This design was run with modified .lib files in place of the original ASAP7 PDK's. Gate delays, capacitances and power were changed (see the excerpt below), so these are not the results of the original ASAP7. The PDK's .lef, .gds and wire RC files are unchanged.

--- src/rtl/tty_uart_tx.sv ---
// Character FIFO feeding an 8N1 serial transmitter for the processor TTY port.
// Latency: a push into an empty FIFO is popped one edge later; the start bit appears on uart_tx one edge after the pop.
// Backpressure: TTY_ready drops when the FIFO is full; a write while full is dropped and latches overflow.
//
// Ports:
//   clk        - single clock, rising edge
//   reset      - asynchronous active-low reset
//   TTY_data   - 7-bit ASCII character; TTY_en strobes it into the FIFO
//   TTY_clear  - flushes the FIFO and clears overflow; a frame on the line finishes
//   TTY_ready  - a write this cycle will be accepted
//   uart_tx    - registered serial output, idle high
//   busy       - frame on the line or characters still queued
//   overflow   - sticky: at least one write was dropped since the last clear/reset
module tty_uart_tx #(
  parameter int CLK_HZ = 50000000,
  parameter int BAUD   = 115200,
  parameter int DEPTH  = 8
) (
  input  logic       clk,
  input  logic       reset,
  input  logic [6:0] TTY_data,
  input  logic       TTY_en,
  input  logic       TTY_clear,
  output logic       TTY_ready,
  output logic       uart_tx,
  output logic       busy,
  output logic       overflow
);

  localparam int DIV = CLK_HZ / BAUD;
  localparam int BW  = (DIV > 1) ? $clog2(DIV) : 1;
  localparam int PW  = $clog2(DEPTH);
  localparam int CW  = PW + 1;

  localparam logic [BW-1:0] BAUD_LAST = BW'(DIV - 1);
  localparam logic [CW-1:0] FULL      = CW'(DEPTH);

  typedef enum logic [1:0] {
    IDLE  = 2'd0,
    START = 2'd1,
    DATA  = 2'd2,
    STOP  = 2'd3
  } state_t;

  state_t          state_q, state_d;
  logic [PW-1:0]   wr_ptr_q, wr_ptr_d;
  logic [PW-1:0]   rd_ptr_q, rd_ptr_d;
  logic [CW-1:0]   count_q, count_d;
  logic [BW-1:0]   baud_q, baud_d;
  logic [2:0]      bit_q, bit_d;
  logic [7:0]      shift_q, shift_d;
  logic            tx_q, tx_d;
  logic            ovf_q, ovf_d;
  logic [6:0]      mem_q [DEPTH];

  logic            push;
  logic            pop;
  logic            baud_done;

  assign TTY_ready = (count_q != FULL);
  assign uart_tx   = tx_q;
  assign overflow  = ovf_q;
  assign busy      = (state_q != IDLE) || (count_q != '0);
  assign baud_done = (baud_q == BAUD_LAST);

  // Clear beats a same-cycle write; the IDLE pop is independent of clear so
  // the head character still goes out while the rest is flushed.
  assign push = TTY_en && TTY_ready && !TTY_clear;
  assign pop  = (state_q == IDLE) && (count_q != '0);

  // FIFO bookkeeping
  always_comb begin
    wr_ptr_d = wr_ptr_q;
    rd_ptr_d = rd_ptr_q;
    count_d  = count_q;
    ovf_d    = ovf_q;
    if (TTY_clear) begin
      wr_ptr_d = '0;
      rd_ptr_d = '0;
      count_d  = '0;
      ovf_d    = 1'b0;
    end else begin
      if (push) wr_ptr_d = wr_ptr_q + PW'(1);
      if (pop)  rd_ptr_d = rd_ptr_q + PW'(1);
      count_d = count_q + CW'(push) - CW'(pop);
      // Readiness is judged on the registered count, so a pop in the same
      // cycle as a full-FIFO write does not rescue the write.
      if (TTY_en && !TTY_ready) ovf_d = 1'b1;
    end
  end

  // Transmitter: tx_d is the line level for the current state, registered so
  // uart_tx trails the state register by one cycle.
  always_comb begin
    state_d = state_q;
    baud_d  = baud_q;
    bit_d   = bit_q;
    shift_d = shift_q;
    tx_d    = 1'b1;
    case (state_q)
      IDLE: begin
        tx_d = 1'b1;
        if (pop) begin
          shift_d = {1'b0, mem_q[rd_ptr_q]};
          baud_d  = '0;
          bit_d   = '0;
          state_d = START;
        end
      end
      START: begin
        tx_d = 1'b0;
        if (baud_done) begin
          baud_d  = '0;
          state_d = DATA;
        end else begin
          baud_d = baud_q + BW'(1);
        end
      end
      DATA: begin
        tx_d = shift_q[0];
        if (baud_done) begin
          baud_d  = '0;
          shift_d = {1'b0, shift_q[7:1]};
          if (bit_q == 3'd7) begin
            state_d = STOP;
          end else begin
            bit_d = bit_q + 3'd1;
          end
        end else begin
          baud_d = baud_q + BW'(1);
        end
      end
      STOP: begin
        tx_d = 1'b1;
        if (baud_done) begin
          baud_d  = '0;
          state_d = IDLE;
        end else begin
          baud_d = baud_q + BW'(1);
        end
      end
      default: begin
        state_d = IDLE;
      end
    endcase
  end

  always_ff @(posedge clk or negedge reset) begin
    if (!reset) begin
      state_q  <= IDLE;
      wr_ptr_q <= '0;
      rd_ptr_q <= '0;
      count_q  <= '0;
      baud_q   <= '0;
      bit_q    <= '0;
      shift_q  <= '0;
      tx_q     <= 1'b1;
      ovf_q    <= 1'b0;
    end else begin
      state_q  <= state_d;
      wr_ptr_q <= wr_ptr_d;
      rd_ptr_q <= rd_ptr_d;
      count_q  <= count_d;
      baud_q   <= baud_d;
      bit_q    <= bit_d;
      shift_q  <= shift_d;
      tx_q     <= tx_d;
      ovf_q    <= ovf_d;
    end
  end

  // Storage needs no reset: entries are only read after being written, and
  // reset empties the FIFO through the pointers and count.
  always_ff @(posedge clk) begin
    if (push) mem_q[wr_ptr_q] <= TTY_data;
  end

endmodule

--- config.mk ---
export PLATFORM = asap7
export DESIGN_NAME = tty_uart_tx
export DESIGN_NICKNAME = d
export VERILOG_FILES = /design/src/rtl/tty_uart_tx.sv
export SDC_FILE = /design/constraint.sdc
export NUM_CORES = 1
export LEC_CHECK = 0
export BC_NLDM_LIB_FILES = /design/modified/asap7sc7p5t_AO_RVT_FF_nldm_211120.lib /design/modified/asap7sc7p5t_INVBUF_RVT_FF_nldm_220122.lib /design/modified/asap7sc7p5t_OA_RVT_FF_nldm_211120.lib /design/modified/asap7sc7p5t_SIMPLE_RVT_FF_nldm_211120.lib /design/modified/asap7sc7p5t_SEQ_RVT_FF_nldm_220123.lib
export BUFFER_PORTS_ARGS = -buffer_cell BUFx2_ASAP7_75t_R
export CORE_MARGIN = 1
export CORE_UTILIZATION = 45
export CORNER = BC
export CTS_BUF_LIST = BUFx16f_ASAP7_75t_R
export DETAILED_ROUTE_END_ITERATION = 16
export GPL_TIMING_DRIVEN = 0
export SLEW_MARGIN = 20
export SYNTH_ARGS = -nofsm -noshare
export SYNTH_HDL_FRONTEND = slang
export SYNTH_SLANG_ARGS = --single-unit
export TNS_END_PERCENT = 30
--- constraint.sdc ---
# times in ps, capacitances in fF
create_clock -name clk -period 216 [get_ports clk]
set_input_delay 10.8 -clock clk [delete_from_list [all_inputs] [get_ports clk]]
set_output_delay 10.8 -clock clk [all_outputs]
set_load 1 [all_outputs]
--- asap7_excerpts/config.mk ---
# Excerpt of asap7/config.mk
# The design's config.mk overrides what is set with ?=.
export DONT_USE_CELLS          = *x1p*_ASAP7* *xp*_ASAP7*
export DONT_USE_CELLS          += SDF* ICG*
export IO_PLACER_H             ?= M4
export IO_PLACER_V             ?= M5
export MIN_ROUTING_LAYER       ?= M2
export MIN_CLK_ROUTING_LAYER   ?= M4
export MAX_ROUTING_LAYER       ?= M7
--- asap7_excerpts/tech.lef ---
# Excerpt of asap7/lef/asap7_tech_1x_201209.lef
LAYER M2
  TYPE ROUTING ;
  DIRECTION HORIZONTAL ;
  WIDTH 0.018 ;
  PITCH 0.045 0.036 ;
END M2
LAYER M3
  TYPE ROUTING ;
  DIRECTION VERTICAL ;
  PITCH 0.036 ;
  WIDTH 0.018 ;
END M3
LAYER M4
  TYPE ROUTING ;
  DIRECTION HORIZONTAL ;
  PITCH 0.048 ;
  WIDTH 0.024 ;
END M4
LAYER M5
  TYPE ROUTING ;
  DIRECTION VERTICAL ;
  PITCH 0.048 ;
  WIDTH 0.024 ;
END M5
LAYER M6
  TYPE ROUTING ;
  DIRECTION HORIZONTAL ;
  PITCH 0.064 ;
  WIDTH 0.032 ;
END M6
LAYER M7
  TYPE ROUTING ;
  DIRECTION VERTICAL ;
  PITCH 0.064 ;
  WIDTH 0.032 ;
  TYPE ROUTING ;
  DIRECTION VERTICAL ;
END M7
# Excerpt of asap7/lef/asap7sc7p5t_28_R_1x_220121a.lef
SITE asap7sc7p5t
  CLASS CORE ;
  SIZE 0.054 BY 0.270 ;
END asap7sc7p5t
--- asap7_excerpts/setRC.tcl ---
# Excerpt of asap7/setRC.tcl
# kohm/um and fF/um, for estimates until the routed wires are extracted.
set_layer_rc -layer M2 -resistance 4.62311E-02 -capacitance 1.84542E-01
set_layer_rc -layer M3 -resistance 3.63251E-02 -capacitance 1.53955E-01
set_layer_rc -layer M4 -resistance 2.03083E-02 -capacitance 1.89434E-01
set_layer_rc -layer M5 -resistance 1.93005E-02 -capacitance 1.71593E-01
set_layer_rc -layer M6 -resistance 1.18619E-02 -capacitance 1.76146E-01
set_layer_rc -layer M7 -resistance 1.25311E-02 -capacitance 1.47030E-01
set_wire_rc -signal -resistance 3.23151E-02 -capacitance 1.73323E-01
set_wire_rc -clock -resistance 5.13971E-02 -capacitance 1.44549E-01
--- asap7_excerpts/modified/cells.lib ---
/* modified .lib: these are not the original PDK's values */
/* An excerpt, not the whole library; the values are the modified ones that the flow read. It holds,
   for a selection of cell families, the type with the most instances after synthesis of run 1. Some
   cells of the worst setup path after synthesis of run 1 are included. Delay tables are given for
   some arcs of that path, cut to the rows and columns near its slews and loads. Where several
   tables fit an arc's edges, the slowest sets its delay; tables that set no delay on this path are
   left out. The other tables are samples, cut to their first index points. All files have the units
   and conditions of the first. Other cells, attributes and tables are omitted. */
/* /design/modified/asap7sc7p5t_AO_RVT_FF_nldm_211120.lib (modified) */
library (asap7sc7p5t_AO_RVT_FF_nldm_211120) {
  delay_model : table_lookup;
  capacitive_load_unit (1,ff);
  leakage_power_unit : "1pW";
  time_unit : "1ps";
  voltage_unit : "1V";
  nom_voltage : 0.77;
  lu_table_template (delay_template_7x7_x1) {
    variable_1 : input_net_transition;
    variable_2 : total_output_net_capacitance;
  }
  power_lut_template (power_template_7x7_x1) {
    variable_1 : input_transition_time;
    variable_2 : total_output_net_capacitance;
  }
  cell (AO21x1_ASAP7_75t_R) {
    area : 0.08748;
    leakage_power () {
      value : 76.274;
    }
    pin (Y) {
      direction : output;
      function : "(A1 * A2) + (B)";
      internal_power () {
        related_pin : "B";
        when : "(!A1 * !A2)";
        rise_power (power_template_7x7_x1) {
          index_1 ("5, 10");
          index_2 ("0.72, 1.44");
          values ( \
            "0.0934222, 0.0978173", \
            "0.0889365, 0.092553" \
          );
        }
      }
    }
    pin (A1) {
      direction : input;
      capacitance : 0.694409;
      rise_capacitance : 0.694409;
      fall_capacitance : 0.684989;
    }
    pin (A2) {
      direction : input;
      capacitance : 0.710274;
      rise_capacitance : 0.710274;
      fall_capacitance : 0.710081;
    }
    pin (B) {
      direction : input;
      capacitance : 0.710599;
      rise_capacitance : 0.702036;
      fall_capacitance : 0.710599;
    }
  }
  cell (AOI211x1_ASAP7_75t_R) {
    area : 0.17496;
    pin (Y) {
      direction : output;
      function : "(!A1 * !B * !C) + (!A2 * !B * !C)";
      timing () {
        related_pin : "A2";
        timing_sense : negative_unate;
        timing_type : combinational;
        cell_fall (delay_template_7x7_x1) {
          index_1 ("10, 20, 40");
          index_2 ("2.88, 5.76, 11.52");
          values ( \
            "20.9989, 32.2236, 54.2052", \
            "23.9572, 35.0639, 57.0832", \
            "29.8052, 40.856, 63.1155" \
          );
        }
      }
    }
    pin (A1) {
      direction : input;
      capacitance : 1.02566;
      rise_capacitance : 1.01595;
      fall_capacitance : 1.02566;
    }
    pin (A2) {
      direction : input;
      capacitance : 1.11664;
      rise_capacitance : 1.09893;
      fall_capacitance : 1.11664;
    }
    pin (B) {
      direction : input;
      capacitance : 1.09208;
      rise_capacitance : 1.07381;
      fall_capacitance : 1.09208;
    }
    pin (C) {
      direction : input;
      capacitance : 1.18684;
      rise_capacitance : 1.18684;
      fall_capacitance : 1.18499;
    }
  }
}
/* /design/modified/asap7sc7p5t_INVBUF_RVT_FF_nldm_220122.lib (modified) */
library (asap7sc7p5t_INVBUF_RVT_FF_nldm_211120) {
  lu_table_template (delay_template_7x7_x1) {
    variable_1 : input_net_transition;
    variable_2 : total_output_net_capacitance;
  }
  cell (BUFx2_ASAP7_75t_R) {
    area : 0.0729;
    leakage_power () {
      value : 79.1505;
    }
    pin (Y) {
      direction : output;
      function : "A";
      timing () {
        related_pin : "A";
        timing_sense : positive_unate;
        timing_type : combinational;
        cell_rise (delay_template_7x7_x1) {
          index_1 ("5, 10");
          index_2 ("1.44, 2.88, 5.76");
          values ( \
            "8.34145, 9.84477, 12.5105", \
            "9.34375, 10.8432, 13.5106" \
          );
        }
      }
    }
    pin (A) {
      direction : input;
      capacitance : 0.617435;
      rise_capacitance : 0.617435;
      fall_capacitance : 0.617075;
    }
  }
  cell (INVx1_ASAP7_75t_R) {
    area : 0.04374;
    leakage_power () {
      value : 24.136;
    }
    pin (Y) {
      direction : output;
      function : "!A";
      timing () {
        related_pin : "A";
        timing_sense : negative_unate;
        timing_type : combinational;
        cell_rise (delay_template_7x7_x1) {
          index_1 ("5, 10");
          index_2 ("0.72, 1.44");
          values ( \
            "5.19954, 7.1766", \
            "6.6792, 8.86013" \
          );
        }
      }
    }
    pin (A) {
      direction : input;
      capacitance : 0.793111;
      rise_capacitance : 0.793066;
      fall_capacitance : 0.793111;
    }
  }
}
/* /design/modified/asap7sc7p5t_OA_RVT_FF_nldm_211120.lib (modified) */
library (asap7sc7p5t_OA_RVT_FF_nldm_211120) {
  lu_table_template (delay_template_7x7_x1) {
    variable_1 : input_net_transition;
    variable_2 : total_output_net_capacitance;
  }
  cell (OA21x2_ASAP7_75t_R) {
    area : 0.10206;
    leakage_power () {
      value : 92.3465;
    }
    pin (Y) {
      direction : output;
      function : "(A1 * B) + (A2 * B)";
      timing () {
        related_pin : "A1";
        timing_sense : positive_unate;
        timing_type : combinational;
        cell_rise (delay_template_7x7_x1) {
          index_1 ("5, 10, 20");
          index_2 ("1.44, 2.88, 5.76");
          values ( \
            "16.0957, 18.7, 23.1608", \
            "17.5997, 20.2046, 24.662", \
            "20.4832, 23.0613, 27.5096" \
          );
        }
      }
    }
    pin (A1) {
      direction : input;
      capacitance : 0.655458;
      rise_capacitance : 0.646727;
      fall_capacitance : 0.655458;
    }
    pin (A2) {
      direction : input;
      capacitance : 0.687399;
      rise_capacitance : 0.687399;
      fall_capacitance : 0.687326;
    }
    pin (B) {
      direction : input;
      capacitance : 0.6745;
      rise_capacitance : 0.6745;
      fall_capacitance : 0.667007;
    }
  }
}
/* /design/modified/asap7sc7p5t_SIMPLE_RVT_FF_nldm_211120.lib (modified) */
library (asap7sc7p5t_SIMPLE_RVT_FF_nldm_250407) {
  lu_table_template (delay_template_7x7) {
    variable_1 : input_net_transition;
    variable_2 : total_output_net_capacitance;
  }
  power_lut_template (power_template_7x7) {
    variable_1 : input_transition_time;
    variable_2 : total_output_net_capacitance;
  }
  cell (AND2x2_ASAP7_75t_R) {
    area : 0.08748;
    cell_leakage_power : 63.0588;
    leakage_power () {
      value : 63.0588;
    }
    pin (Y) {
      direction : output;
      function : "(A * B)";
    }
    pin (A) {
      direction : input;
      capacitance : 0.661667;
      rise_capacitance : 0.661667;
      fall_capacitance : 0.648456;
    }
    pin (B) {
      direction : input;
      capacitance : 0.675103;
      rise_capacitance : 0.674083;
      fall_capacitance : 0.675103;
    }
  }
  cell (AND3x4_ASAP7_75t_R) {
    area : 0.20412;
    pin (Y) {
      direction : output;
      function : "(A * B * C)";
      timing () {
        related_pin : "B";
        timing_sense : positive_unate;
        timing_type : combinational;
        cell_rise (delay_template_7x7) {
          index_1 ("20, 40, 80");
          index_2 ("2.88, 5.76");
          values ( \
            "21.6273, 24.3337", \
            "24.618, 27.3794", \
            "28.6926, 31.5359" \
          );
        }
      }
    }
    pin (A) {
      direction : input;
      capacitance : 1.26975;
      rise_capacitance : 1.26738;
      fall_capacitance : 1.26975;
    }
    pin (B) {
      direction : input;
      capacitance : 1.21763;
      rise_capacitance : 1.21763;
      fall_capacitance : 1.17986;
    }
    pin (C) {
      direction : input;
      capacitance : 1.25914;
      rise_capacitance : 1.25914;
      fall_capacitance : 1.22008;
    }
  }
  cell (FAx1_ASAP7_75t_R) {
    area : 0.20412;
    cell_leakage_power : 103.255;
    leakage_power () {
      value : 103.255;
    }
    pin (CON) {
      direction : output;
      function : "(!A * !B) + (!A * !CI) + (!B * !CI)";
      timing () {
        related_pin : "CI";
        timing_sense : negative_unate;
        timing_type : combinational;
        when : "(!A * B)";
        cell_rise (delay_template_7x7) {
          index_1 ("10, 20, 40");
          index_2 ("0.72, 1.44");
          values ( \
            "8.49311, 10.7203", \
            "10.2497, 12.4669", \
            "13.1314, 15.8275" \
          );
        }
      }
    }
    pin (SN) {
      direction : output;
      function : "(A * B * !CI) + (A * !B * CI) + (!A * B * CI) + (!A * !B * !CI)";
    }
    pin (A) {
      direction : input;
      capacitance : 1.94112;
      rise_capacitance : 1.94112;
      fall_capacitance : 1.93933;
    }
    pin (B) {
      direction : input;
      capacitance : 2.12988;
      rise_capacitance : 2.12677;
      fall_capacitance : 2.12988;
    }
    pin (CI) {
      direction : input;
      capacitance : 1.56873;
      rise_capacitance : 1.56659;
      fall_capacitance : 1.56873;
    }
  }
  cell (NAND2x1_ASAP7_75t_R) {
    area : 0.08748;
    cell_leakage_power : 42.3532;
    leakage_power () {
      value : 42.3532;
    }
    pin (Y) {
      direction : output;
      function : "(!A) + (!B)";
      timing () {
        related_pin : "A";
        timing_sense : negative_unate;
        timing_type : combinational;
        cell_rise (delay_template_7x7) {
          index_1 ("5, 10, 20");
          index_2 ("0.72, 1.44");
          values ( \
            "6.1264, 7.70819", \
            "7.42124, 9.01248", \
            "9.7125, 11.6058" \
          );
        }
      }
      internal_power () {
        related_pin : "B";
        rise_power (power_template_7x7) {
          index_1 ("5, 10, 20");
          index_2 ("0.72, 1.44");
          values ( \
            "0.240863, 0.263341", \
            "0.219681, 0.239183", \
            "0.212193, 0.223859" \
          );
        }
      }
    }
    pin (A) {
      direction : input;
      capacitance : 1.48899;
      rise_capacitance : 1.48899;
      fall_capacitance : 1.44253;
    }
    pin (B) {
      direction : input;
      capacitance : 1.49116;
      rise_capacitance : 1.48894;
      fall_capacitance : 1.49116;
    }
  }
  cell (NOR2x1_ASAP7_75t_R) {
    area : 0.08748;
    cell_leakage_power : 33.0285;
    leakage_power () {
      value : 33.0285;
    }
    pin (Y) {
      direction : output;
      function : "(!A * !B)";
      timing () {
        related_pin : "B";
        timing_sense : negative_unate;
        timing_type : combinational;
        cell_fall (delay_template_7x7) {
          index_1 ("5, 10, 20");
          index_2 ("1.44, 2.88, 5.76");
          values ( \
            "7.66386, 11.1716, 17.997", \
            "9.16304, 12.705, 19.5737", \
            "11.5408, 15.7664, 22.7364" \
          );
        }
      }
    }
    pin (A) {
      direction : input;
      capacitance : 1.20928;
      rise_capacitance : 1.16855;
      fall_capacitance : 1.20928;
    }
    pin (B) {
      direction : input;
      capacitance : 1.22565;
      rise_capacitance : 1.22565;
      fall_capacitance : 1.22348;
    }
  }
  cell (OR2x2_ASAP7_75t_R) {
    area : 0.08748;
    cell_leakage_power : 132.431;
    leakage_power () {
      value : 132.431;
    }
    pin (Y) {
      direction : output;
      function : "(A) + (B)";
      timing () {
        related_pin : "A";
        timing_sense : positive_unate;
        timing_type : combinational;
        cell_rise (delay_template_7x7) {
          index_1 ("5, 10, 20");
          index_2 ("1.44, 2.88");
          values ( \
            "11.8555, 13.8104", \
            "13.1509, 15.1007", \
            "15.5923, 17.542" \
          );
        }
      }
    }
    pin (A) {
      direction : input;
      capacitance : 0.643013;
      rise_capacitance : 0.628892;
      fall_capacitance : 0.643013;
    }
    pin (B) {
      direction : input;
      capacitance : 0.640687;
      rise_capacitance : 0.640687;
      fall_capacitance : 0.640048;
    }
  }
  cell (TIEHIx1_ASAP7_75t_R) {
    area : 0.04374;
    cell_leakage_power : 0.925385;
    leakage_power () {
      value : 0.925385;
    }
    pin (H) {
      direction : output;
      function : "1";
    }
  }
  cell (XNOR2x2_ASAP7_75t_R) {
    area : 0.16038;
    cell_leakage_power : 180.607;
    leakage_power () {
      value : 180.607;
    }
    pin (Y) {
      direction : output;
      function : "(A * B) + (!A * !B)";
      timing () {
        related_pin : "A";
        timing_sense : non_unate;
        timing_type : combinational;
        cell_rise (delay_template_7x7) {
          index_1 ("40, 80");
          index_2 ("1.44, 2.88");
          values ( \
            "25.4819, 27.6381", \
            "29.4591, 31.6204" \
          );
        }
      }
    }
    pin (A) {
      direction : input;
      capacitance : 1.42856;
      rise_capacitance : 1.4201;
      fall_capacitance : 1.42856;
    }
    pin (B) {
      direction : input;
      capacitance : 1.33893;
      rise_capacitance : 1.33893;
      fall_capacitance : 1.21205;
    }
  }
}
/* /design/modified/asap7sc7p5t_SEQ_RVT_FF_nldm_220123.lib (modified) */
library (asap7sc7p5t_SEQ_RVT_FF_nldm_220123) {
  lu_table_template (delay_template_7x7) {
    variable_1 : input_net_transition;
    variable_2 : total_output_net_capacitance;
  }
  power_lut_template (passive_power_template_7x1) {
    variable_1 : input_transition_time;
  }
  cell (DFFASRHQNx1_ASAP7_75t_R) {
    area : 0.37908;
    pin (QN) {
      direction : output;
      function : "IQN";
      timing () {
        related_pin : "CLK";
        timing_sense : non_unate;
        timing_type : rising_edge;
        cell_rise (delay_template_7x7) {
          index_1 ("5, 10");
          index_2 ("5.76, 11.52");
          values ( \
            "32.4704, 42.0189", \
            "33.3555, 42.9255" \
          );
        }
      }
    }
    pin (CLK) {
      direction : input;
      capacitance : 0.639003;
      rise_capacitance : 0.639003;
      fall_capacitance : 0.638757;
    }
    pin (D) {
      direction : input;
      capacitance : 0.791755;
      rise_capacitance : 0.791755;
      fall_capacitance : 0.788049;
    }
    pin (RESETN) {
      direction : input;
      capacitance : 1.01969;
      rise_capacitance : 1.01969;
      fall_capacitance : 1.01638;
    }
    pin (SETN) {
      direction : input;
      capacitance : 1.47886;
      rise_capacitance : 1.47588;
      fall_capacitance : 1.47886;
    }
    ff (IQN,IQNN) {
      clear : "!SETN";
      clocked_on : "CLK";
      next_state : "!D";
      preset : "!RESETN";
    }
  }
  cell (DFFHQNx1_ASAP7_75t_R) {
    area : 0.2916;
    leakage_power () {
      value : 113.024;
    }
    pin (QN) {
      direction : output;
      function : "IQN";
    }
    pin (CLK) {
      direction : input;
      capacitance : 0.662953;
      rise_capacitance : 0.65716;
      fall_capacitance : 0.662953;
      internal_power () {
        when : "(!D * !QN)";
        fall_power (passive_power_template_7x1) {
          index_1 ("5, 10");
          values ( \
            "0.562052, 0.557515" \
          );
        }
      }
    }
    pin (D) {
      direction : input;
      capacitance : 0.789114;
      rise_capacitance : 0.789114;
      fall_capacitance : 0.786455;
    }
    ff (IQN,IQNN) {
      clocked_on : "CLK";
      next_state : "!D";
    }
  }
}
# results with the modified .lib
Yosys cells after proc, flatten, opt, wreduce, memory -nomap -nowiden
Memory sizes are Yosys's and may differ from the RTL's.
Index checks and enable logic that the tools add are counted.
Word-level totals
  bits in registers: 34
  bits in latches: 0
  RAM bits: 56
  bits in read-only memories: 0
  bits of input ports: 11
  output and inout port bits: 4
  logic and storage cells: 73
  memories: 1
Cells by class
  $add $sub $neg: 6
  multipliers: 0
  div/mod/pow operators: 0
  order comparisons: 0
  equality and inequality tests: 12
  shifts and indexed selects: 0
  mux-type cells: 26
  bitwise logic cells: 0
  reductions and logical operators: 19
Memory list
  mem_q: depth 8, width 7, rd ports 1, clocked after memory_dff 0, write ports 1, RTL line 54  | logic [6:0] mem_q [DEPTH];
Operators with widths (number)
  2-to-1 mux 3 bit: 7
  2-to-1 mux 9 bit: 2
  case mux 9 bit (2 select lines): 1
  2-to-1 mux 8 bit: 2
  case mux 8 bit (2 select lines): 1
  != test 2 bit, second input constant: 6
  2-to-1 mux 2 bit: 5
  nonzero test 2 bit: 5
  adder 3 x 1 -> 3 bit, second input constant: 3
  adder 9 x 1 -> 9 bit, second input constant: 1
  == test 9 bit, second input constant: 1
  case mux 2 bit (4 select lines): 1
  case mux 3 bit (2 select lines): 1
  AND reduction 5 bit: 1
  adder 4 x 1 -> 4 bit: 1
  == test 2 bit, second input constant: 2
  logical AND 1 bit: 4
  2-to-1 mux 1 bit: 4
  2-to-1 mux 4 bit: 1
  != test 4 bit, second input constant: 1
  AND reduction 4 bit: 1
  nonzero test 4 bit: 1
  subtractor 4 x 1 -> 4 bit: 1
  == test 3 bit, second input constant: 1
  other kinds (8): 9

Logic depth before layout (Yosys ltp)
Gate-level depths: netlist of run 1.
  word-level depth: 6
  depth in mapped cells: 9
  depth with buffers taken out: 8

Worst setup path before layout of run 1
OpenSTA, ideal clock, no wires.
  path type: reg-to-reg
  start: register count_q[1]
  end: register count_q[2]
  library setup time: 8.5 ps
  arrival: 196.5 ps
  required time: 207.5 ps
  path slack: 11.0 ps
  cell stages (with the launch flop): 9
  path buffers: 0
  clock period less this slack: 205.0 ps
  cells stage by stage: DFFASRHQNx1 AND3x4 AOI211x1 XNOR2x2 NOR2x1 FAx1 XNOR2x2 XNOR2x2 AND2x2
On the way
  word-level cells in the longest chain between the ends: 6
  elaborated cells between the ends (all ways): 8
  classes of those cells: add/sub: 2; eq/ne: 1; mux: 1; reduce/logical: 4
Ends and longest elaborated chain
  start, declared: RTL line 48  | logic [CW-1:0] count_q, count_d;
  start signal, assigned: RTL line 163  | count_q <= count_d;
  != test 4 bit: RTL line 60  | assign TTY_ready = (count_q != FULL);
  logical AND 1 bit (2 in a row): RTL line 68  | assign push = TTY_en && TTY_ready && !TTY_clear;
  adder 4 x 1 -> 4 bit: RTL line 85  | count_d = count_q + CW'(push) - CW'(pop);
  subtractor 4 x 1 -> 4 bit *: RTL line 85
  2-to-1 mux 4 bit *: RTL line 77  | if (TTY_clear) begin
  named net count_d[2]: RTL line 48
The timed path passes the listed nets; every way through them passes the cells marked *.
A chain may end at the register's enable or synchronous reset.

Final worst setup path of run 1
Same ends and word-level chain as after synthesis.

Use of the excerpt's cells after synthesis of run 1
Cells by type
  DFFHQNx1: number 56, area of all instances 16.330 um^2
  NAND2x1: number 54, area of all instances 4.724 um^2
  AO21x1: number 52, area of all instances 4.549 um^2
  OA21x2: number 44, area of all instances 4.491 um^2
  INVx1: number 34, area of all instances 1.487 um^2
  DFFASRHQNx1: number 33, area of all instances 12.510 um^2
  NOR2x1: number 26, area of all instances 2.274 um^2
  AND2x2: number 16, area of all instances 1.400 um^2
  BUFx2: number 16, area of all instances 1.166 um^2
  OR2x2: number 15, area of all instances 1.312 um^2
  XNOR2x2: number 7, area of all instances 1.123 um^2
  AND3x4: number 1, area of all instances 0.204 um^2
  FAx1: number 1, area of all instances 0.204 um^2
  AOI211x1: number 1, area of all instances 0.175 um^2
  TIEHIx1: number 1, area of all instances 0.044 um^2
  types not in the excerpt (18): number 105, area of all instances 11.941 um^2
  all cells: number 462, area of all instances 63.933 um^2

Cell delays on the worst setup path before layout of run 1
OpenSTA, ideal clock, no wires.
Launch
  path type: reg-to-reg
  clock arrival at the launching flip-flop: 0.0 ps
Arc by arc
  DFFASRHQNx1: arc CLK->QN, transitions rise->rise, slew at the input 0.0 ps, output load 7.40 fF, arc delay 34.3 ps
  AND3x4: arc B->Y, transitions rise->rise, slew at the input 30.8 ps, output load 4.39 fF, arc delay 24.7 ps
  AOI211x1: arc A2->Y, transitions rise->fall, slew at the input 12.0 ps, output load 4.99 fF, arc delay 29.8 ps
  XNOR2x2: arc A->Y, transitions fall->rise, slew at the input 52.9 ps, output load 2.65 fF, arc delay 28.6 ps
  NOR2x1: arc B->Y, transitions rise->fall, slew at the input 12.4 ps, output load 1.57 fF, arc delay 10.1 ps
  FAx1: arc CI->CON, transitions fall->rise, slew at the input 12.3 ps, output load 1.42 fF, arc delay 11.1 ps
  XNOR2x2: arc A->Y, transitions rise->fall, slew at the input 19.4 ps, output load 1.21 fF, arc delay 26.3 ps
  XNOR2x2: arc B->Y, transitions fall->rise, slew at the input 7.7 ps, output load 0.67 fF, arc delay 18.9 ps
  AND2x2: arc B->Y, transitions rise->rise, slew at the input 6.7 ps, output load 0.79 fF, arc delay 12.8 ps
At the end point
  arrival: 196.5 ps
  required time: 207.5 ps
  path slack: 11.0 ps

# results with the modified .lib
==> metrics.txt, run 1 <==
CTS H-tree lvls 3; post-route core utilization 53.2%; total via count in the routed design between 4,000 and 5,000; proportion of power drawn by the clock network 28.2%; die width 13.9 µm; CP Data Arrival Time roughly 220 ps; Final Setup Violations 0; half-perimeter wire length of the detailed placement result around 860 µm; vertical die dimension around 14 µm; Slew HR a little over two thirds; area growth from synthesis to layout 14.7%; reported leakage power 36.8 nW; first-pass GRT wire length 1.95 mm; Top-Level Pins 15; most common cell after layout, fill and taps aside DFFHQNx1_ASAP7_75t_R; power per cell area slightly above 30,000 nW/µm²; Sequential cell area ~29 µm²; worst-path maximum fanout 7; layout filler cell count 754; sequential group share of total power a little under a third; Max Clock Skew ~3.4 ps; worst setup path class reg -> reg; wire per inst 1.99 µm; standard cell core area between 100 and 150 µm²; detailed-route vias per instance 6.86; worst hold margin slightly below 5 ps; maximum number of pins on one net before global-route repair 34; via count of the first global-routing pass just under 4,000; floorplan die area 194 µm²; GRT Overall Usage between 7 and 8%; post_cts resized 0; post-layout worst setup margin approximately 13 ps; highest ir drop seen on vdd approximately 8.1 mV; Hold WC Path Type in -> async; total CTS buffers 9; grt ovf 0; Pwr Total about 2.3 mW; M3 Routed Length about 570 µm; minimum clock period after layout approximately 200 ps; drt drc 0; worst endpoint required time 234 ps; I/O Buffers 13; final hold viol count 0; proportion of synthesized flip-flops having asynchronous set or reset 37.1%; post-synthesis cell type count 33; DRT M2 WL between 500 and 600 µm; most frequent cells in the layout 56 x DFFHQNx1_ASAP7_75t_R, 54 x NAND2x1_ASAP7_75t_R, 52 x AO21x1_ASAP7_75t_R; placer's final routability congestion estimate 0.546; CP Capture Type flop; f_max roughly 4900 MHz; cell repeated most along the worst path XNOR2x2_ASAP7_75t_R; footprint of the multi-input gates between 30 and 40 µm²; number of iterations in the first detailed-routing pass 4; number of instances in the placed design just under 600; clock network latency to the later pin of the worst-skew pair ~26 ps; Comb pwr share 40.4%; switching power a little under 1 mW; run status completed; worst setup slack after placement about 2.6 ps; final net count between 500 and 600; Primary FF master, synth DFFHQNx1_ASAP7_75t_R; RSZ-0062 raised after global routing false; count of buffering cells on the critical path with inverters included 0; accumulated negative setup slack 0 ps; clock tree from TritonCTS done; antenna diode count 0; area of all placed cells without fillers 73.3 µm²; worst-margin pin slew about 95 ps; fraction of final layout cells sized beyond drive strength 1 between 30% and 40%; cell-internal power between 1 and 1.5 mW; Starting DRT DRC Count 44; Initial Util between 40% and 50%; residual antenna-violating net count after detailed routing 0; mapped cell area about 64 µm²; Worst setup SP type flop; Seq cells post-synth 89; number of max-capacitance violations reported 0; row count 43; ordered cell list for the critical path AND3x4 > AOI211x1 > XNOR2x2 > NOR2x1 > FAx1 > XNOR2x2 > XNOR2x2 > AND2x2; critical path's slowest cell DFFASRHQNx1_ASAP7_75t_R; post-route fraction of the period consumed by the critical path ~94%; average cell area after synthesis around 0.14 µm²; DR WL M4 73 µm; Final Instance Count excl. Fillers approximately 610; family with the most delay on the worst path XOR/XNOR gates; area after detailed placement around 70 µm²; root buffer cell BUFx16f_ASAP7_75t_R; sequential element share of the synthesized area 45.1%; reg-to-reg startpoint count_q[1]; sinks on the clock net a little under 90; post-synthesis cell count around 460; WL final approximately 1.2 mm; clock transition at the registers of the reported paths 8 ps; Worst Setup SP count_q[1]; number of max-slew violations in the final report 0; Crit path largest cell delay around 37 ps; synthesis warning total 1; number of buffers on the longest clock path 2; switching fraction of total power 42.9%
## per-layer routing
metal / global-route usage [%] / part of all wire (%) / vias to the layer above
M7: 0 / 0 / -
M3: 14.6 / 46 / 157
M5: 2.59 / 2.2 / 0
M1: - / - / 1663
M4: 1.74 / 6.0 / 20
M6: 0 / 0 / 0
M2: 20.4 / 45 / 2371
## worst register-to-register path, stage by stage, from the launching register on
cell,delay [ps]
DFFASRHQNx1_ASAP7_75t_R,37
AND3x4_ASAP7_75t_R,26
AOI211x1_ASAP7_75t_R,23
XNOR2x2_ASAP7_75t_R,28
NOR2x1_ASAP7_75t_R,11
FAx1_ASAP7_75t_R,11
XNOR2x2_ASAP7_75t_R,27
XNOR2x2_ASAP7_75t_R,19
AND2x2_ASAP7_75t_R,13
## logic make-up (layout without fill, tap and decap cells)
| logic type | Yosys count | count (layout) | synth area share (%) |
|---|---|---|---|
| AOI/OAI and AO/OA | 152 | 152 | 24.9 |
| and+or+nand+nor | 151 | 151 | 21.7 |
| DFF | 89 | 89 | 45.1 |
| buffers and inverters | 60 | 94 | 5.88 |
| xor gates and xnor gates | 8 | 8 | 2.01 |
| adders and majority gates | 1 | 1 | 0.319 |
| other | 1 | 33 | 0.0684 |
## synth_stat cells (2+ instances only)
master / instances / share of area (%)
BUFx6f_ASAP7_75t_R: 4 / 0.91
OR5x1_ASAP7_75t_R: 3 / 0.55
AOI21x1_ASAP7_75t_R: 10 / 1.8
OA211x2_ASAP7_75t_R: 23 / 4.2
NAND2x1_ASAP7_75t_R: 54 / 7.4
DFFHQNx1_ASAP7_75t_R: 56 / 26
AND5x1_ASAP7_75t_R: 2 / 0.36
AND4x2_ASAP7_75t_R: 4 / 0.73
AND2x2_ASAP7_75t_R: 16 / 2.2
OA21x2_ASAP7_75t_R: 44 / 7.0
AO21x1_ASAP7_75t_R: 52 / 7.1
XNOR2x2_ASAP7_75t_R: 7 / 1.8
NOR2x1_ASAP7_75t_R: 26 / 3.6
OR4x1_ASAP7_75t_R: 8 / 1.3
INVx1_ASAP7_75t_R: 34 / 2.3
BUFx2_ASAP7_75t_R: 16 / 1.8
AND3x1_ASAP7_75t_R: 8 / 1.1
OAI21x1_ASAP7_75t_R: 13 / 2.4
DFFASRHQNx1_ASAP7_75t_R: 33 / 20
OR3x1_ASAP7_75t_R: 11 / 1.5
BUFx3_ASAP7_75t_R: 6 / 0.82
OR2x2_ASAP7_75t_R: 15 / 2.1
OAI22x1_ASAP7_75t_R: 7 / 1.6
## flip-flops by register name, summed over array words and instances, names as in the netlist
register  flops
overflow      1
baud_q        9
uart_tx       1
shift_q       7
rd_ptr_q      3
state_q       2
mem_q        56
bit_q         3
wr_ptr_q      3
count_q       4
## final timing paths
check / slack [ps] / cells past startpoint / end
worst max-delay path: 13 / 8 / count_q[2]
worst min-delay path: 5 / 1 / state_q[1]
max in group asynchronous: 183 / 1 / uart_tx
min in group clk: 7 / 3 / count_q[1]
worst min register to register: 25 / 1 / bit_q[2]
worst max register to register: 13 / 8 / count_q[2]
## cell type report
| type | instances | share of cell area [%] |
|---|---|---|
| clock inverters | 4 | 0.378 |
| flip-flops and latches | 89 | 39.3 |
| repair buffers | 18 | 1.87 |
| inverters | 34 | 2.03 |
| well taps | 86 | 3.42 |
| clock buffers | 12 | 5.25 |
| multi-input cells | 312 | 42.7 |
| plain buffers | 26 | 3.10 |
| tie cells | 33 | 1.97 |
## what timing repair did
item,4_1_cts,5_1_grt
hold buffers,1,0
setup buffers,0,4
endpoints found under the hold margin,1,0
setup endpoints to repair,0,1
## power groups by stage
stage	Sequential [mW]	Combinational, mW	Clock (mW)
5_1_grt	0.725	0.965	0.666
3_3_place_gp	0.724	0.899	0
3_5_place_dp	0.725	0.904	0
4_1_cts	0.718	0.908	0.650
2_1_floorplan	0.713	0.802	0
6_report	0.717	0.920	0.642
Power figures use the tool's default switching activity.
==> run 2, diff against run 1 <==
Settings changed: ABC_AREA from default to 1, SKIP_LAST_GASP from default to 1.
# results with the modified .lib
==> metrics.txt, run 2 <==
run status completed; Top-Level Pins 15 (unchanged); sequential group share of total power 29.4% (-2.1 points); number of max-slew violations in the final report 0 (unchanged); Crit path largest cell delay 30 ps (-7 ps); Final Setup Violations 0 (unchanged); number of instances in the placed design 664 (+12%); Starting DRT DRC Count 89 (+100%); post-synthesis cell type count 37 (+12%); leading registers by flop count mem_q (56), baud_q (9), shift_q (7); worst setup path class reg -> reg; average cell area after synthesis 0.134 µm² (-3.1%); RSZ-0062 raised after global routing false; total CTS buffers 9 (unchanged); total via count in the routed design 4,310 (+2.4%); drt drc 0 (unchanged); cell repeated most along the worst path AOI21x1_ASAP7_75t_R; power per cell area 34,200 nW/µm² (+10%); number of iterations in the first detailed-routing pass 3 (-1); Initial Util 45.6% (-0.73 points); clock transition at the registers of the reported paths 7 ps (about the same); final net count 596 (+11%); root buffer cell BUFx16f_ASAP7_75t_R; final hold viol count 0 (unchanged); mapped cell area 70.7 µm² (+11%); Max Clock Skew 3.52 ps (+0.162 ps); WL final 1.21 mm (-0.90%); standard cell core area 155 µm² (+12%); CTS H-tree lvls 3 (unchanged); proportion of power drawn by the clock network 22.0% (-6.2 points); most repeated cell in the gate-level netlist after synthesis NOR2x1_ASAP7_75t_R; vertical die dimension 14.5 µm (+4.4%); residual antenna-violating net count after detailed routing 0 (unchanged); via count of the first global-routing pass 4,112 (+6.0%); Primary FF master, synth DFFHQNx1_ASAP7_75t_R; clock network latency to the later pin of the worst-skew pair 27 ps (about the same); cell-internal power 1.40 mW (+7.5%); post-synthesis cell count 527 (+14%); Worst setup SP type flop; Slew HR 72.1% (+1.7 points); Biggest register mem_q; ordered cell list for the critical path BUFx4f > AND2x2 > AOI21x1 > XOR2x2 > OR2x2 > INVx1 > FAx1 > AOI21x1 > OA21x2; Pwr Total 2.73 mW (+20%); largest cells by area after synthesis DFFHQNx1_ASAP7_75t_R 23%, DFFASRHQNx1_ASAP7_75t_R 18%, NOR2x1_ASAP7_75t_R 12%; list of most frequent post-synthesis cells 93 x NOR2x1_ASAP7_75t_R, 64 x AO21x1_ASAP7_75t_R, 56 x DFFHQNx1_ASAP7_75t_R; row count 46 (+7.0%); share of the synthesized area in the top cell type 23.1% (-2.4 points); most common cell after layout, fill and taps aside NOR2x1_ASAP7_75t_R; highest ir drop seen on vdd 8.86 mV (+8.9%); post-route fraction of the period consumed by the critical path 88.8% (-5.2 points); Comb pwr share 48.5% (+8.1 points); number of post-CTS setup repair buffers 0 (unchanged); worst-margin pin slew 89.3 ps (-5.32 ps); I/O Buffers 13 (unchanged); critical path's slowest cell AOI21x1_ASAP7_75t_R; layout filler cell count 809 (+7.3%); CP Capture Type flop; post_cts resized 0 (unchanged); cell type with the largest total area after synthesis DFFHQNx1_ASAP7_75t_R; f_max 5210 MHz (+5.9%); half-perimeter wire length of the detailed placement result 899 µm (+4.9%); synthesis warning total 1 (unchanged); Hold WC Path Type in -> reg; worst endpoint required time 232 ps (-2 ps); worst-path maximum fanout 7 (unchanged); floorplan die area 211 µm² (+9.0%); placer's final routability congestion estimate 0.560 (+2.7%); Seq cells post-synth 89 (unchanged); number of max-capacitance violations reported 0 (unchanged); detailed-route vias per instance 6.33 (-7.7%); max FFs per register 56 (unchanged); first-pass GRT wire length 1.99 mm (+1.9%); sequential element share of the synthesized area 40.8% (-4.3 points); clock tree from TritonCTS done; wire per inst 1.78 µm (-11%); number of buffers on the longest clock path 2 (unchanged); area growth from synthesis to layout 12.6%; reported leakage power 37.6 nW (+2.2%); maximum number of pins on one net before global-route repair 34 (unchanged); proportion of synthesized flip-flops having asynchronous set or reset 37.1% (unchanged); grt ovf 0 (unchanged); accumulated negative setup slack 0 ps (unchanged); Final Instance Count excl. Fillers 681 (+11%); CP Data Arrival Time 208 ps (-13 ps); count of buffering cells on the critical path with inverters included 2 (+2); antenna diode count 0 (unchanged); GRT Overall Usage 7.50% (-0.50 points); die width 14.5 µm (+4.4%); fraction of final layout cells sized beyond drive strength 1 21.6% (-11 points); minimum clock period after layout 192 ps (-11.2 ps); sinks on the clock net 89 (unchanged); family with the most delay on the worst path compound AO/OA/AOI/OAI gates; most frequent cells in the layout 93 x NOR2x1_ASAP7_75t_R, 64 x AO21x1_ASAP7_75t_R, 56 x DFFHQNx1_ASAP7_75t_R; hold buffers post-CTS 1 (unchanged); switching fraction of total power 48.6% (+5.8 points); switching power 1.33 mW (+36%)
==> run 2: changes by cell type in the layout (fill, tap and decap cells not counted), sizes merged, moves of 7 or more <==
cell   before  now
AND3        9   16
OAI21      13   38
AND2       16    4
OA21       44   18
INV        38   60
NOR2       27   98
AO21       52   73
OR3        11    1
AOI21      10   24
OR2        15    8
OA211      23    1
==> run 2: tightest hold or removal path, delay by kind of cell <==
family / cells / cell delay [ps]
AOI/OAI and AO/OA: 1 / 5
buffers and inverters: 2 / 15
==> run 2: through the flow <==
| step | instance area, µm² | util [%] | hold WS (ps) | setup WS (ps) |
|---|---|---|---|---|
| global route | 79.6 | 51.4 | 1.42 | 17.7 |
| finish | 79.6 | 51.4 | 1.86 | 24.1 |
| global placement | 75.7 | 48.9 | 18.7 | 27.1 |
| CTS | 79.6 | 51.4 | 1.46 | 24.2 |
| detailed placement | 75.7 | 48.9 | 19.1 | 25.0 |
| floorplan | 72.1 | - | -4.16 | 37.3 |
==> run 2: final timing paths <==
path,to,slack [ps],from,cells after the start
min in group asynchronous,shift_q[1],5,reset,1
max in group asynchronous,uart_tx,185,reset,1
setup / recovery,count_q[2],24,count_q[1],9
hold reg to reg,shift_q[6],25,shift_q[6],1
hold / removal,count_q[3],2,TTY_clear,3
setup reg to reg,count_q[2],24,count_q[1],9
==> run 2: kinds of logic (layout without fill, tap and decap cells) <==
family | after synthesis | after routing | synth area share (%)
other cells | 1 | 33 | 0.0619
flops | 89 | 89 | 40.8
simple gates | 189 | 189 | 26.0
fa+ha+maj | 1 | 1 | 0.289
compound gates | 158 | 158 | 23.0
xor+xnor | 8 | 8 | 1.82
buf+inv | 81 | 111 | 8.04
==> run 2: area by class of cell <==
| type | count | area (µm²) | share of cell area [%] |
|---|---|---|---|
| tie | 33 | 1.44 | 1.81 |
| inverter | 55 | 2.73 | 3.42 |
| clock buffer | 11 | 3.53 | 4.43 |
| sequential | 89 | 28.8 | 36.2 |
| timing repair buffer | 14 | 1.02 | 1.28 |
| clock inverter | 5 | 0.292 | 0.366 |
| multi-input combinational | 356 | 36.1 | 45.4 |
| buffer | 26 | 2.96 | 3.72 |
| tap | 92 | 2.68 | 3.37 |
==> run 2: layer usage <==
| layer | vias up | wire [µm] | part of all wire [%] | global-route usage, % |
|---|---|---|---|---|
| M7 | - | 0 | 0 | 0 |
| M6 | 0 | 0 | 0 | 0 |
| M5 | 0 | 22 | 1.8 | 2.17 |
| M4 | 19 | 46 | 3.8 | 1.56 |
| M3 | 105 | 628 | 52 | 15.6 |
| M2 | 2410 | 516 | 43 | 17.0 |
| M1 | 1776 | - | - | - |
==> run 2: power groups by stage <==
stage / Sequential (mW) / Combinational, mW / Clock (mW)
2_1_floorplan: 0.800 / 1.20 / 0
3_3_place_gp: 0.810 / 1.32 / 0
3_5_place_dp: 0.811 / 1.33 / 0
4_1_cts: 0.804 / 1.33 / 0.610
5_1_grt: 0.811 / 1.39 / 0.629
6_report: 0.803 / 1.32 / 0.601
